[src/rtl/fsm_stim_sequencer.sv]
// fsm_stim_sequencer: plays a small programmed a/b stimulus sequence into an
// example FSM and counts the steps where its Mealy (x_in) / Moore (y_in) outputs are nonzero.
// Ports: clk, rst_n (sync, active-low); cfg_we/cfg_addr/cfg_ab program-memory writes;
//        cfg_len/start/abort run control; a, b stimulus; x_in, y_in FSM outputs;
//        busy, done status; x_hits, y_hits step counters.
module fsm_stim_sequencer #(
    parameter int AW = 3
) (
    input  logic          clk,
    input  logic          rst_n,
    input  logic          cfg_we,
    input  logic [AW-1:0] cfg_addr,
    input  logic [1:0]    cfg_ab,
    input  logic [AW:0]   cfg_len,
    input  logic          start,
    input  logic          abort,
    output logic          a,
    output logic          b,
    input  logic [7:0]    x_in,
    input  logic [7:0]    y_in,
    output logic          busy,
    output logic          done,
    output logic [AW:0]   x_hits,
    output logic [AW:0]   y_hits
);

    localparam int          DEPTH   = 1 << AW;
    localparam logic [AW:0] LEN_MAX = (AW+1)'(DEPTH);

    typedef enum logic [1:0] {
        S_IDLE,
        S_RUN,
        S_DONE
    } state_t;

    state_t        state;
    logic [1:0]    mem [DEPTH];
    logic [AW:0]   len;
    logic [AW-1:0] idx;

    logic          x_hit;
    logic          y_hit;
    logic          last_step;
    logic [AW-1:0] idx_nxt;
    logic [AW:0]   x_inc;
    logic [AW:0]   y_inc;

    assign x_hit     = |x_in;
    assign y_hit     = |y_in;
    assign x_inc     = {{AW{1'b0}}, x_hit};
    assign y_inc     = {{AW{1'b0}}, y_hit};
    assign idx_nxt   = idx + 1'b1;
    // len is never zero in RUN, so len-1 cannot wrap
    assign last_step = ({1'b0, idx} == (len - 1'b1));

    always_ff @(posedge clk) begin
        if (!rst_n) begin
            state  <= S_IDLE;
            len    <= '0;
            idx    <= '0;
            a      <= 1'b0;
            b      <= 1'b0;
            busy   <= 1'b0;
            done   <= 1'b0;
            x_hits <= '0;
            y_hits <= '0;
            for (int i = 0; i < DEPTH; i++) begin
                mem[i] <= 2'b00;
            end
        end else begin
            unique case (state)
                S_IDLE: begin
                    if (cfg_we) begin
                        mem[cfg_addr] <= cfg_ab;
                    end
                    // start takes priority over abort here; abort is a no-op in IDLE
                    if (start) begin
                        x_hits <= '0;
                        y_hits <= '0;
                        idx    <= '0;
                        if (cfg_len != '0) begin
                            state  <= S_RUN;
                            busy   <= 1'b1;
                            len    <= (cfg_len > LEN_MAX) ? LEN_MAX : cfg_len;
                            {a, b} <= mem[0];
                        end else begin
                            state  <= S_DONE;
                            done   <= 1'b1;
                            {a, b} <= 2'b00;
                        end
                    end
                end
                S_RUN: begin
                    // the step driven this cycle is sampled on every RUN edge,
                    // including the abort edge
                    x_hits <= x_hits + x_inc;
                    y_hits <= y_hits + y_inc;
                    if (abort) begin
                        state  <= S_IDLE;
                        busy   <= 1'b0;
                        {a, b} <= 2'b00;
                    end else if (last_step) begin
                        state  <= S_DONE;
                        busy   <= 1'b0;
                        done   <= 1'b1;
                        {a, b} <= 2'b00;
                    end else begin
                        idx    <= idx_nxt;
                        {a, b} <= mem[idx_nxt];
                    end
                end
                S_DONE: begin
                    state <= S_IDLE;
                    done  <= 1'b0;
                end
                default: begin
                    state  <= S_IDLE;
                    busy   <= 1'b0;
                    done   <= 1'b0;
                    {a, b} <= 2'b00;
                end
            endcase
        end
    end

endmodule
[config.mk]
export PLATFORM = ihp-sg13g2
export DESIGN_NAME = fsm_stim_sequencer
export DESIGN_NICKNAME = d
export VERILOG_FILES = /design/src/rtl/fsm_stim_sequencer.sv
export SDC_FILE = /design/constraint.sdc
export NUM_CORES = 1
export LEC_CHECK = 0
export BUFFER_PORTS_ARGS = -buffer_cell sg13g2_buf_2
export CORE_MARGIN = 22
export CORE_UTILIZATION = 51
export DETAILED_ROUTE_END_ITERATION = 10
export PLACE_DENSITY = 0.74
export SETUP_SLACK_MARGIN = 0.15
export SLEW_MARGIN = 10
export SYNTH_ARGS = -nofsm -noshare
export SYNTH_HDL_FRONTEND = slang
export SYNTH_SLANG_ARGS = --single-unit
export TNS_END_PERCENT = 50
[constraint.sdc]
create_clock -name clk -period 1 [get_ports clk]
set_input_delay 0.2 -clock clk [delete_from_list [all_inputs] [get_ports clk]]
set_output_delay 0.2 -clock clk [all_outputs]
set_load 0.01 [all_outputs]
==> metrics.md, run 1 <==
| Metric | Value |
|---|---|
| CP Data Arrival Time | 1.12 ns |
| Vias in the first global route | 1,939 |
| Area of the mapped netlist | 3850 µm² |
| Status | finished with violations |
| GRT overflow | 0 |
| Largest net degree at the start of global routing | 9 |
| Dpl hpwl | 6070 µm |
| CTS buffer count | 9 |
| Top Ports | 42 |
| Synth Instances | 235 |
| Setup violators final | 1 |
| Core Area | 7190 µm² |
| Highest clock rate | 0.990 GHz |
| Max VDD drop | 17,500 µV |
| FF-to-FF path depth | 7 |
| H-tree depth | 3 |
| R2R Setup Slk | -0.01 ns |
| Die Area | 17,100 µm² |
| Yosys warns | 1 |
| # rows | 22 |
| Worst skew pair latency | 0.22 ns |
| DRC | 0 |
| RR Startpoint | idx[2]$_SDFFE_PN0P_ |
| # diodes | 0 |
| Proportion of layout cells with a drive suffix above 1 | 0.315 |
| Tapcells | 0 |
| CP Max Fanout | 8 |
| Initial antenna violation count | 0 |
| Die Span Y | 131 µm |
| Kind of start point of the critical path | flip-flop |
| Via density | 5.59 |
| Iteration-0 DRC Markers | 112 |
| Crit path from | idx[2]$_SDFFE_PN0P_ |
| Vias | 2,023 |
| Clock Pin Slew Worst Setup and Hold Paths | 0.04 ns |
| Routability Congestion | 0.493 |
| Die width | 131 µm |
| Max-fanout violation count | 0 |
| Final Max Slew Viols | 0 |
| Commonest register cell after synthesis | dfrbpq_1 |
| Initial Util | 0.536 |
| Clock Root Buffer | buf_4 |
| Final WS setup | -0.0100 ns |
| Post-synthesis sequential area ratio | 0.470 |
| First-pass GRT wire length | 12,200 µm |
| Max_slew headroom | 0.902 |
| Req. time, crit path | 1.11 ns |
| Layout net count | 387 |
| PortBufs | 41 |
| Hold buffers post-CTS | 0 |
| TritonCTS clock tree | done |
| Fillers | 325 |
| Syn-to-layout area delta | 33.2% |
| Unique masters post-synth | 40 |
| Worst Hold Class | in -> reg |
| GRT Total Usage | 0.0630 |
| Maximum clock path buffer count | 2 |
| Post-DRT Antenna Nets | 0 |
| FF-to-FF End | state[0]$_SDFFE_PN0P_ |
| Post-Route WL | 8010 µm |
| Power Dens Cells | 623 nW/µm² |
| Maxcap violations | 0 |
| Clk sinks | 37 |
| Min cycle time layout | 1.01 ns |
| Drt wl/cell | 22.1 µm |
| Period utilization | 1.01 |
| RSZ-0062 raised after global routing | true |
| Leak | 161 nW |
| Failing checks | negative setup slack |
| First-pass DRT Iterations | 4 |
| Util after Layout | 0.715 |
| Crit path kind | reg -> reg |
| Critical Path End | state[0]$_SDFFE_PN0P_ |
| Total power draw | 3.20 mW |
| Syn Area/Cell | 16.4 µm² |
| Setup crit end kind | flip-flop |
| Final hold vios | 0 |
| Slew @ Worst Pin | 0.245 ns |
| #FFs+latches synth | 37 |
| Skew final | 0.00645 ns |
==> power by group <==
part / internal (mW) / switching, mW
Clock: 0.384 / 0.361
Combinational: 0.181 / 0.190
Sequential: 2.06 / 0.0248
Total: 2.62 / 0.576
==> stage by stage <==
stage | setup TNS, ns | worst slack [ns] | hold WS, ns | cell area [µm²] | std cells
floorplan | 0 | 0.00904 | 0.272 | 4150 | 271
global placement | -0.00952 | -0.00952 | 0.288 | 4640 | 332
detailed placement | -0.0940 | -0.0358 | 0.286 | 4640 | 332
CTS | -0.0132 | -0.00901 | 0.161 | 5020 | 358
global route | -0.336 | -0.0714 | 0.161 | 5130 | 362
finish | -0.0100 | -0.0100 | 0.170 | 5130 | 362
==> layer usage <==
layer   routed length, µm  track usage  up-vias  part of all wire
Metal1                  -            -     1073                 -
Metal2               4590        0.172      913              0.57
Metal3               3180       0.0902       37              0.40
Metal4                237     0.000270        0             0.030
Metal5                  0            0        -                 0
==> sequential cells by signal, indices dropped and copies added (netlist names) <==
register and flops:
mem 16, len 4, x_hits 4, y_hits 4, idx 3, state 2
a 1, b 1, busy 1, done 1
==> synthesized netlist by cell type, types with 6 or more instances <==
| cell type | instances | area, µm² |
|---|---|---|
| a21oi_1 | 12 | 109 |
| nand2_1 | 25 | 181 |
| nor4_1 | 6 | 65.3 |
| nand2b_1 | 8 | 72.6 |
| nor2_1 | 20 | 145 |
| a21o_1 | 7 | 88.9 |
| dfrbpq_1 | 37 | 1810 |
| nand3b_1 | 6 | 76.2 |
| inv_1 | 13 | 70.8 |
| a22oi_1 | 6 | 65.1 |
| o21ai_1 | 30 | 272 |
| nand3_1 | 15 | 136 |
==> worst max-delay path, cell delays in order (launching register included) <==
cell      delay, ns
dfrbpq_2       0.21
nand2b_1       0.09
o21ai_1        0.10
a21o_2         0.15
a21oi_2        0.12
buf_1          0.10
o21ai_1        0.09
inv_1          0.04
==> placed cells by master, fill, tap and decap left out, types with 2 or more instances in the layout <==
cell type	netlist	final
a21o_1	7	7
a21o_2	2	2
a21oi_1	12	6
a21oi_2	1	7
a22oi_1	6	6
and2_1	4	3
buf_1	3	29
buf_2	1	47
buf_4	1	13
buf_8	1	7
dfrbpq_1	37	30
dfrbpq_2	0	7
inv_1	13	15
inv_4	1	2
mux2_2	2	2
mux4_1	4	4
nand2_1	25	20
nand2_2	0	5
nand2b_1	8	8
nand2b_2	2	2
nand3_1	15	15
nand3b_1	6	6
nor2_1	20	14
nor2_2	2	8
nor2b_1	2	2
nor3_1	5	3
nor3_2	4	6
nor4_1	6	3
nor4_2	0	3
o21ai_1	30	30
or4_1	3	3
tiehi	1	37
==> worst min-delay path by stage <==
stage                             from  slack [ns]  cells past startpoint                       to
6_report                     cfg_ab[0]        0.17                      3  mem[2][0]$_SDFFCE_PN0P_
5_1_grt                      cfg_ab[0]        0.16                      3  mem[2][0]$_SDFFCE_PN0P_
4_1_cts                      cfg_ab[1]        0.16                      3  mem[4][1]$_SDFFCE_PN0P_
3_5_place_dp   mem[7][0]$_SDFFCE_PN0P_        0.29                      2  mem[7][0]$_SDFFCE_PN0P_
3_3_place_gp   mem[4][1]$_SDFFCE_PN0P_        0.29                      2  mem[4][1]$_SDFFCE_PN0P_
2_1_floorplan  mem[3][0]$_SDFFCE_PN0P_        0.27                      2  mem[3][0]$_SDFFCE_PN0P_
==> layout make-up <==
| cell class | count | area, µm² | area share |
|---|---|---|---|
| Clock buffer | 13 | 160 | 0.0311 |
| Clock inverter | 3 | 16.3 | 0.00318 |
| Inverter | 15 | 94.3 | 0.0184 |
| Multi-Input combinational cell | 174 | 1940 | 0.378 |
| Sequential cell | 37 | 1830 | 0.355 |
| Tie cell | 37 | 269 | 0.0523 |
| Timing Repair Buffer | 83 | 831 | 0.162 |
==> logic make-up after synthesis <==
group | Yosys count | synth area share
compound gates | 59 | 0.154
flops | 37 | 0.470
xor+xnor | 2 | 0.00753
buf+inv | 23 | 0.0565
mux | 7 | 0.0546
other cells | 1 | 0.00188
simple gates | 106 | 0.255
==> repair_timing <==
item                       CTS  global route
setup buffers               10             4
setup endpoints to repair   37            37
gates resized for setup     24            15
pin swaps                   50            36
No activity file was read; power rests on OpenSTA's default activity.
==> inputs of run 2 (changes only) <==
Settings changed: SLEW_MARGIN 10 to 20, TNS_END_PERCENT 50 to 10.
==> run 2 against run 1 <==
The flow still finishes with violations (negative setup slack). Clock power decreased by 0.5%. Clock skew fell by 0.00086 ns. Fmax shrank 2.3%. Global-route usage is 0.17 points lower. Final cell count shrank 0.28%. Setup slack got worse by 0.024 ns. Combinational power shrank 9.9%. Sequential power about the same. Flip-flop and latch count is the same. Sequential share of layout area increased by 1.2 points. Power shrank 1.3%. Count of clock-buffer cells in the layout unchanged. Highest routed layer unchanged.
==> metrics.md, run 2 (synthesized netlist as in run 1, its figures left out) <==
| Metric | Value |
|---|---|
| Status | finished with violations (unchanged) |
| Failing checks | negative setup slack (unchanged) |
| Post-place instance area | 4630 µm² (was 4640 µm²) |
| Largest register FFs | 16 (unchanged) |
| Metal4 WL post-DR | 241 µm (was 237 µm) |
| First-pass DRT Iterations | 4 (unchanged) |
| Clock Pin Slew Worst Setup and Hold Paths | 0.04 ns (about the same) |
| Slew @ Worst Pin | 0.226 ns (was 0.245 ns) |
| Largest net degree at the start of global routing | 9 (unchanged) |
| Dpl hpwl | 5980 µm (was 6070 µm) |
| Worst Hold Class | in -> reg (unchanged) |
| Maxcap violations | 0 (unchanged) |
| CP Data Arrival Time | 1.13 ns (was 1.12 ns) |
| Via density | 5.42 (was 5.59) |
| # diodes | 0 (unchanged) |
| Clock Root Buffer | buf_4 (unchanged) |
| Iteration-0 DRC Markers | 80 (was 112) |
| Wl on Metal2 | 4550 µm (was 4590 µm) |
| Hold buffers post-CTS | 0 (unchanged) |
| Layout net count | 386 (was 387) |
| TritonCTS clock tree | done (unchanged) |
| Top Ports | 42 (unchanged) |
| Worst skew pair latency | 0.23 ns (was 0.22 ns) |
| Tapcells | 0 (unchanged) |
| Proportion of layout cells with a drive suffix above 1 | 0.260 (was 0.315) |
| Die Area | 17,100 µm² (unchanged) |
| Setup violators final | 3 (was 1) |
| # rows | 22 (unchanged) |
| Post-Route WL | 7620 µm (was 8010 µm) |
| Die width | 131 µm (unchanged) |
| Cell area after layout | 4970 µm² (was 5130 µm²) |
| Most common cell after layout, fill and taps aside | buf_2 (unchanged) |
| Leak | 167 nW (was 161 nW) |
| Initial Util | 0.536 (unchanged) |
| Max_slew headroom | 0.910 (was 0.902) |
| Final Max Slew Viols | 0 (unchanged) |
| Largest register by flop count | mem (unchanged) |
| RSZ-0062 raised after global routing | true (unchanged) |
| Metal3 wire len | 2830 µm (was 3180 µm) |
| Setup TNS | -0.0631 ns (was -0.0100 ns) |
| Period utilization | 1.03 (was 1.01) |
| Min cycle time layout | 1.03 ns (was 1.01 ns) |
| Skew final | 0.00559 ns (was 0.00645 ns) |
| Kind of start point of the critical path | flip-flop (unchanged) |
| Vias | 1,958 (was 2,023) |
| Max VDD drop | 7020 µV (was 17,500 µV) |
| PortBufs | 41 (unchanged) |
| CP Max Fanout | 8 (unchanged) |
| Crit path kind | reg -> reg (unchanged) |
| Post-DRT Antenna Nets | 0 (unchanged) |
| Dpl ws | -0.0169 ns (was -0.0358 ns) |
| Power Dens Cells | 635 nW/µm² (was 623 nW/µm²) |
| First-pass GRT wire length | 12,000 µm (was 12,200 µm) |
| Final hold vios | 0 (unchanged) |
| Total power draw | 3.16 mW (was 3.20 mW) |
| H-tree depth | 3 (unchanged) |
| Most frequent cells in the layout | buf_2, tiehi, buf_1 (was buf_2, tiehi, o21ai_1, dfrbpq_1, buf_1) |
| Clk sinks | 37 (unchanged) |
| Highest clock rate | 0.967 GHz (was 0.990 GHz) |
| Setup crit end kind | flip-flop (unchanged) |
| Req. time, crit path | 1.10 ns (was 1.11 ns) |
| Initial antenna violation count | 0 (unchanged) |
| Hold WS | 0.165 ns (was 0.170 ns) |
| Fillers | 352 (was 325) |
| DRC | 0 (unchanged) |
| GRT overflow | 0 (unchanged) |
| Core Area | 7190 µm² (unchanged) |
| Die Span Y | 131 µm (unchanged) |
| Routability Congestion | 0.494 (was 0.493) |
| Syn-to-layout area delta | 29.0% (was 33.2%) |
| GRT Total Usage | 0.0613 (was 0.0630) |
| Maximum clock path buffer count | 2 (unchanged) |
| Max-fanout violation count | 0 (unchanged) |
| Vias in the first global route | 1,950 (was 1,939) |
| Final WS setup | -0.0340 ns (was -0.0100 ns) |
| Drt wl/cell | 21.1 µm (was 22.1 µm) |
| CTS buffer count | 9 (unchanged) |
[run 2: cell count changes in the layout (fill, tap and decap cells not counted), sizes merged]
cell  previous run  this run
buf             96        95
[run 2: path summary, 6_finish.rpt]
| kind | start | end | slack (ns) | depth (start not counted) |
|---|---|---|---|---|
| hold reg to reg | mem[1][0]$_SDFFCE_PN0P_ | mem[1][0]$_SDFFCE_PN0P_ | 0.30 | 2 |
| setup reg to reg | len[2]$_SDFFE_PN0P_ | idx[0]$_SDFFE_PN0P_ | -0.03 | 7 |
| setup / recovery | len[2]$_SDFFE_PN0P_ | idx[0]$_SDFFE_PN0P_ | -0.03 | 7 |
| hold / removal | cfg_ab[0] | mem[4][0]$_SDFFCE_PN0P_ | 0.16 | 3 |
[run 2: critical path, stage by stage, from the launching register on]
cell and delay, ns:
dfrbpq_2 0.21, xor2_1 0.11, nor3_1 0.05, a21o_2 0.15, a21oi_2 0.16, buf_1 0.11, nand2b_1 0.05, a21oi_1 0.07
[run 2: cell type report]
cell class | instances | area [µm²] | area share
clock buffers | 13 | 160 | 0.0321
inverters | 15 | 90.7 | 0.0183
flip-flops and latches | 37 | 1830 | 0.367
tie cells | 37 | 269 | 0.0540
multi-input cells | 174 | 1860 | 0.374
repair buffers | 82 | 751 | 0.151
clock inverters | 3 | 16.3 | 0.00329
[run 2: timing repair]
| item | in CTS | in global routing |
|---|---|---|
| pin swaps | 15 | 26 |
| cloned | 0 | 0 |
| setup buffers | 1 | 9 |
| gates resized for setup | 5 | 17 |
| setup endpoints to repair | 37 | 37 |
| endpoints found under the hold margin | 0 | 0 |
[run 2: through the flow]
stage,instances,util
2_1_floorplan,271,-
3_3_place_gp,335,0.644
3_5_place_dp,335,0.644
4_1_cts,352,0.673
5_1_grt,361,0.692
6_report,361,0.692
[run 2: where the power goes]
group | switching [mW] | internal (mW) | total [mW]
registers | 0.0229 | 2.06 | 2.08
clock network | 0.358 | 0.383 | 0.741
logic | 0.175 | 0.161 | 0.335
total | 0.556 | 2.60 | 3.16
[run 2: layer usage]
layer   global-route usage  part of all wire  up-vias
Metal1                   -                 -     1073
Metal2               0.175              0.60      840
Metal3              0.0822              0.37       45
Metal5                   0                 0        -
Metal4                   0             0.032        0
==> inputs of run 3 (changes only) <==
Settings changed: RECOVER_POWER from default to 100.
==> run 3 against run 2 <==
The run still ends with negative setup slack unresolved. Final cell count unchanged. Die area unchanged. Critical path depth is the same. Count of clock-buffer cells in the layout unchanged.
==> metrics.md, run 3 (synthesized netlist as in run 1, its figures left out) <==
| Metric | Value |
|---|---|
| Crit path cell chain | xor2_1, nor3_1, a21o_2, a21oi_2, buf_1, nand2b_1, a21oi_1 (unchanged) |
| Proportion of layout cells with a drive suffix above 1 | 0.213 (was 0.260) |
| Failing checks | negative setup slack (unchanged) |
| Setup violators final | 3 (unchanged) |
| First-pass GRT wire length | 12,000 µm (unchanged) |
| TritonCTS clock tree | done (unchanged) |
| Period utilization | 1.03 (about the same) |
| Maximum clock path buffer count | 2 (unchanged) |
| Req. time, crit path | 1.10 ns (about the same) |
| First-pass DRT Iterations | 4 (unchanged) |
| Post-Route WL | 7610 µm (was 7620 µm) |
| Routability Congestion | 0.494 (unchanged) |
| Clk sinks | 37 (unchanged) |
| Register area | 1830 µm² (unchanged) |
| Max-fanout violation count | 0 (unchanged) |
| Tapcells | 0 (unchanged) |
| DRC | 0 (unchanged) |
| # rows | 22 (unchanged) |
| Final Max Slew Viols | 0 (unchanged) |
| Die Span Y | 131 µm (unchanged) |
| Final WS setup | -0.0337 ns (was -0.0340 ns) |
| Fillers | 365 (was 352) |
| GRT overflow | 0 (unchanged) |
| Placed cells | 335 (unchanged) |
| # diodes | 0 (unchanged) |
| Worst skew pair latency | 0.23 ns (about the same) |
| Iteration-0 DRC Markers | 98 (was 80) |
| Int Power | 2.59 mW (was 2.60 mW) |
| Top Ports | 42 (unchanged) |
| Dpl hpwl | 5980 µm (unchanged) |
| Worst Hold Class | in -> reg (unchanged) |
| GRT Total Usage | 0.0613 (unchanged) |
| Combinational power share | 0.103 (was 0.106) |
| Post-Layout Cell Count | 361 (unchanged) |
| Crit path kind | reg -> reg (unchanged) |
| Min cycle time layout | 1.03 ns (about the same) |
| Cell area after layout | 4920 µm² (was 4970 µm²) |
| Kind of start point of the critical path | flip-flop (unchanged) |
| Via density | 5.45 (was 5.42) |
| Multi-input gate area | 1850 µm² (was 1860 µm²) |
| Die Area | 17,100 µm² (unchanged) |
| Max incr delay on CP | 0.21 ns (about the same) |
| Clock Pin Slew Worst Setup and Hold Paths | 0.04 ns (about the same) |
| Vias in the first global route | 1,950 (unchanged) |
| Max_slew headroom | 0.912 (was 0.910) |
| CTS buffer count | 9 (unchanged) |
| Status | finished with violations (unchanged) |
| Drt wl/cell | 21.1 µm (about the same) |
| Layout net count | 386 (unchanged) |
| Most common cell after layout, fill and taps aside | buf_1 (was buf_2) |
| RSZ-0062 raised after global routing | true (unchanged) |
| Clock power share | 0.236 (was 0.235) |
| CP Data Arrival Time | 1.14 ns (was 1.13 ns) |
| Maxcap violations | 0 (unchanged) |
| Top routing layer used | Metal4 (unchanged) |
| CP Max Fanout | 8 (unchanged) |
| Largest register by flop count | mem (unchanged) |
| Hold WS | 0.163 ns (was 0.165 ns) |
| Leak | 166 nW (was 167 nW) |
| Largest net degree at the start of global routing | 9 (unchanged) |
| Setup crit end kind | flip-flop (unchanged) |
| Post-DRT Antenna Nets | 0 (unchanged) |
| Slowest cell on the critical path | dfrbpq_2 (unchanged) |
| Die width | 131 µm (unchanged) |
| Dpl ws | -0.0169 ns (unchanged) |
| H-tree depth | 3 (unchanged) |
| Max VDD drop | 6750 µV (was 7020 µV) |
| Switch share | 0.177 (was 0.176) |
| Most frequent cells in the layout | buf_1, tiehi, buf_2 (was buf_2, tiehi, buf_1) |
| Reg power frac | 0.660 (was 0.659) |
| Power Dens Cells | 640 nW/µm² (was 635 nW/µm²) |
| Net Switching | 0.557 mW (was 0.556 mW) |
| Syn-to-layout area delta | 27.7% (was 29.0%) |
| Metal4 WL post-DR | 167 µm (was 241 µm) |
| Core Area | 7190 µm² (unchanged) |
| Setup TNS | -0.0584 ns (was -0.0631 ns) |
| Clock Root Buffer | buf_4 (unchanged) |
| Initial antenna violation count | 0 (unchanged) |
| Initial Util | 0.536 (unchanged) |
| Wl on Metal2 | 4600 µm (was 4550 µm) |
| Skew final | 0.00532 ns (was 0.00559 ns) |
| Final hold vios | 0 (unchanged) |
| Metal3 wire len | 2850 µm (was 2830 µm) |
| Largest register FFs | 16 (unchanged) |
| Highest clock rate | 0.967 GHz (about the same) |
| Slew @ Worst Pin | 0.220 ns (was 0.226 ns) |
| Post-place instance area | 4630 µm² (unchanged) |
| PortBufs | 41 (unchanged) |
| Vias | 1,967 (was 1,958) |
==> run 3: changes by cell type in the layout (fill, tap and decap cells not counted) <==
| cell | previous run | this run |
|---|---|---|
| buf_1 | 34 | 48 |
| buf_2 | 44 | 31 |
| and4_1 | 0 | 1 |
| and4_2 | 1 | 0 |
| buf_8 | 2 | 1 |
| nand2_1 | 22 | 23 |
| nand2_2 | 3 | 2 |
| nor2_1 | 17 | 18 |
| nor2_2 | 5 | 4 |
==> run 3: cell type report <==
type / instances / area share
Clock buffer: 13 / 0.0324
Clock inverter: 3 / 0.00332
Inverter: 15 / 0.0184
Multi-Input combinational cell: 174 / 0.376
Sequential cell: 37 / 0.371
Tie cell: 37 / 0.0546
Timing Repair Buffer: 82 / 0.145
==> run 3: power groups by stage <==
stage | clock [mW] | sequential (mW) | combinational [mW]
after global routing | 0.824 | 2.08 | 0.358
after CTS | 0.760 | 2.08 | 0.306
after global placement | 0 | 2.10 | 0.297
after detailed placement | 0 | 2.10 | 0.303
after floorplan | 0 | 2.10 | 0.176
final | 0.744 | 2.08 | 0.325
==> run 3: layer usage <==
metal   vias to the layer above  GRT usage
Metal1                     1071          -
Metal2                      862      0.175
Metal3                       34     0.0822
Metal4                        0          0
Metal5                        -          0
==> run 3: what timing repair did <==
| action | 4_1_cts | 5_1_grt |
|---|---|---|
| setup endpoints to repair | 37 | 37 |
| pin swaps | 15 | 26 |
| hold buffers | 0 | 0 |
| setup buffers | 1 | 9 |
| hold endpoints to repair | 0 | 0 |
| resized for setup | 5 | 17 |
==> run 3: worst max-delay path: cells and delay by family (launching register included) <==
family	cells	cell delay, ns
AO/OA/AOI/OAI	3	0.38
flip-flops	1	0.21
XOR/XNOR	1	0.11
buffers and inverters	1	0.11
AND/OR/NAND/NOR	2	0.10
==> run 3: per-stage QoR <==
step / util / power, mW
floorplan: - / 2.27
global placement: 0.644 / 2.40
detailed placement: 0.644 / 2.40
CTS: 0.673 / 3.14
global route: 0.685 / 3.26
finish: 0.685 / 3.15
==> run 3: path summary, 6_finish.rpt <==
path / cells past startpoint / end / start / slack [ns]
max: 7 / idx[0]$_SDFFE_PN0P_ / len[2]$_SDFFE_PN0P_ / -0.03
min reg2reg: 2 / mem[1][0]$_SDFFCE_PN0P_ / mem[1][0]$_SDFFCE_PN0P_ / 0.30
min: 3 / mem[4][0]$_SDFFCE_PN0P_ / cfg_ab[0] / 0.16
max reg2reg: 7 / idx[0]$_SDFFE_PN0P_ / len[2]$_SDFFE_PN0P_ / -0.03
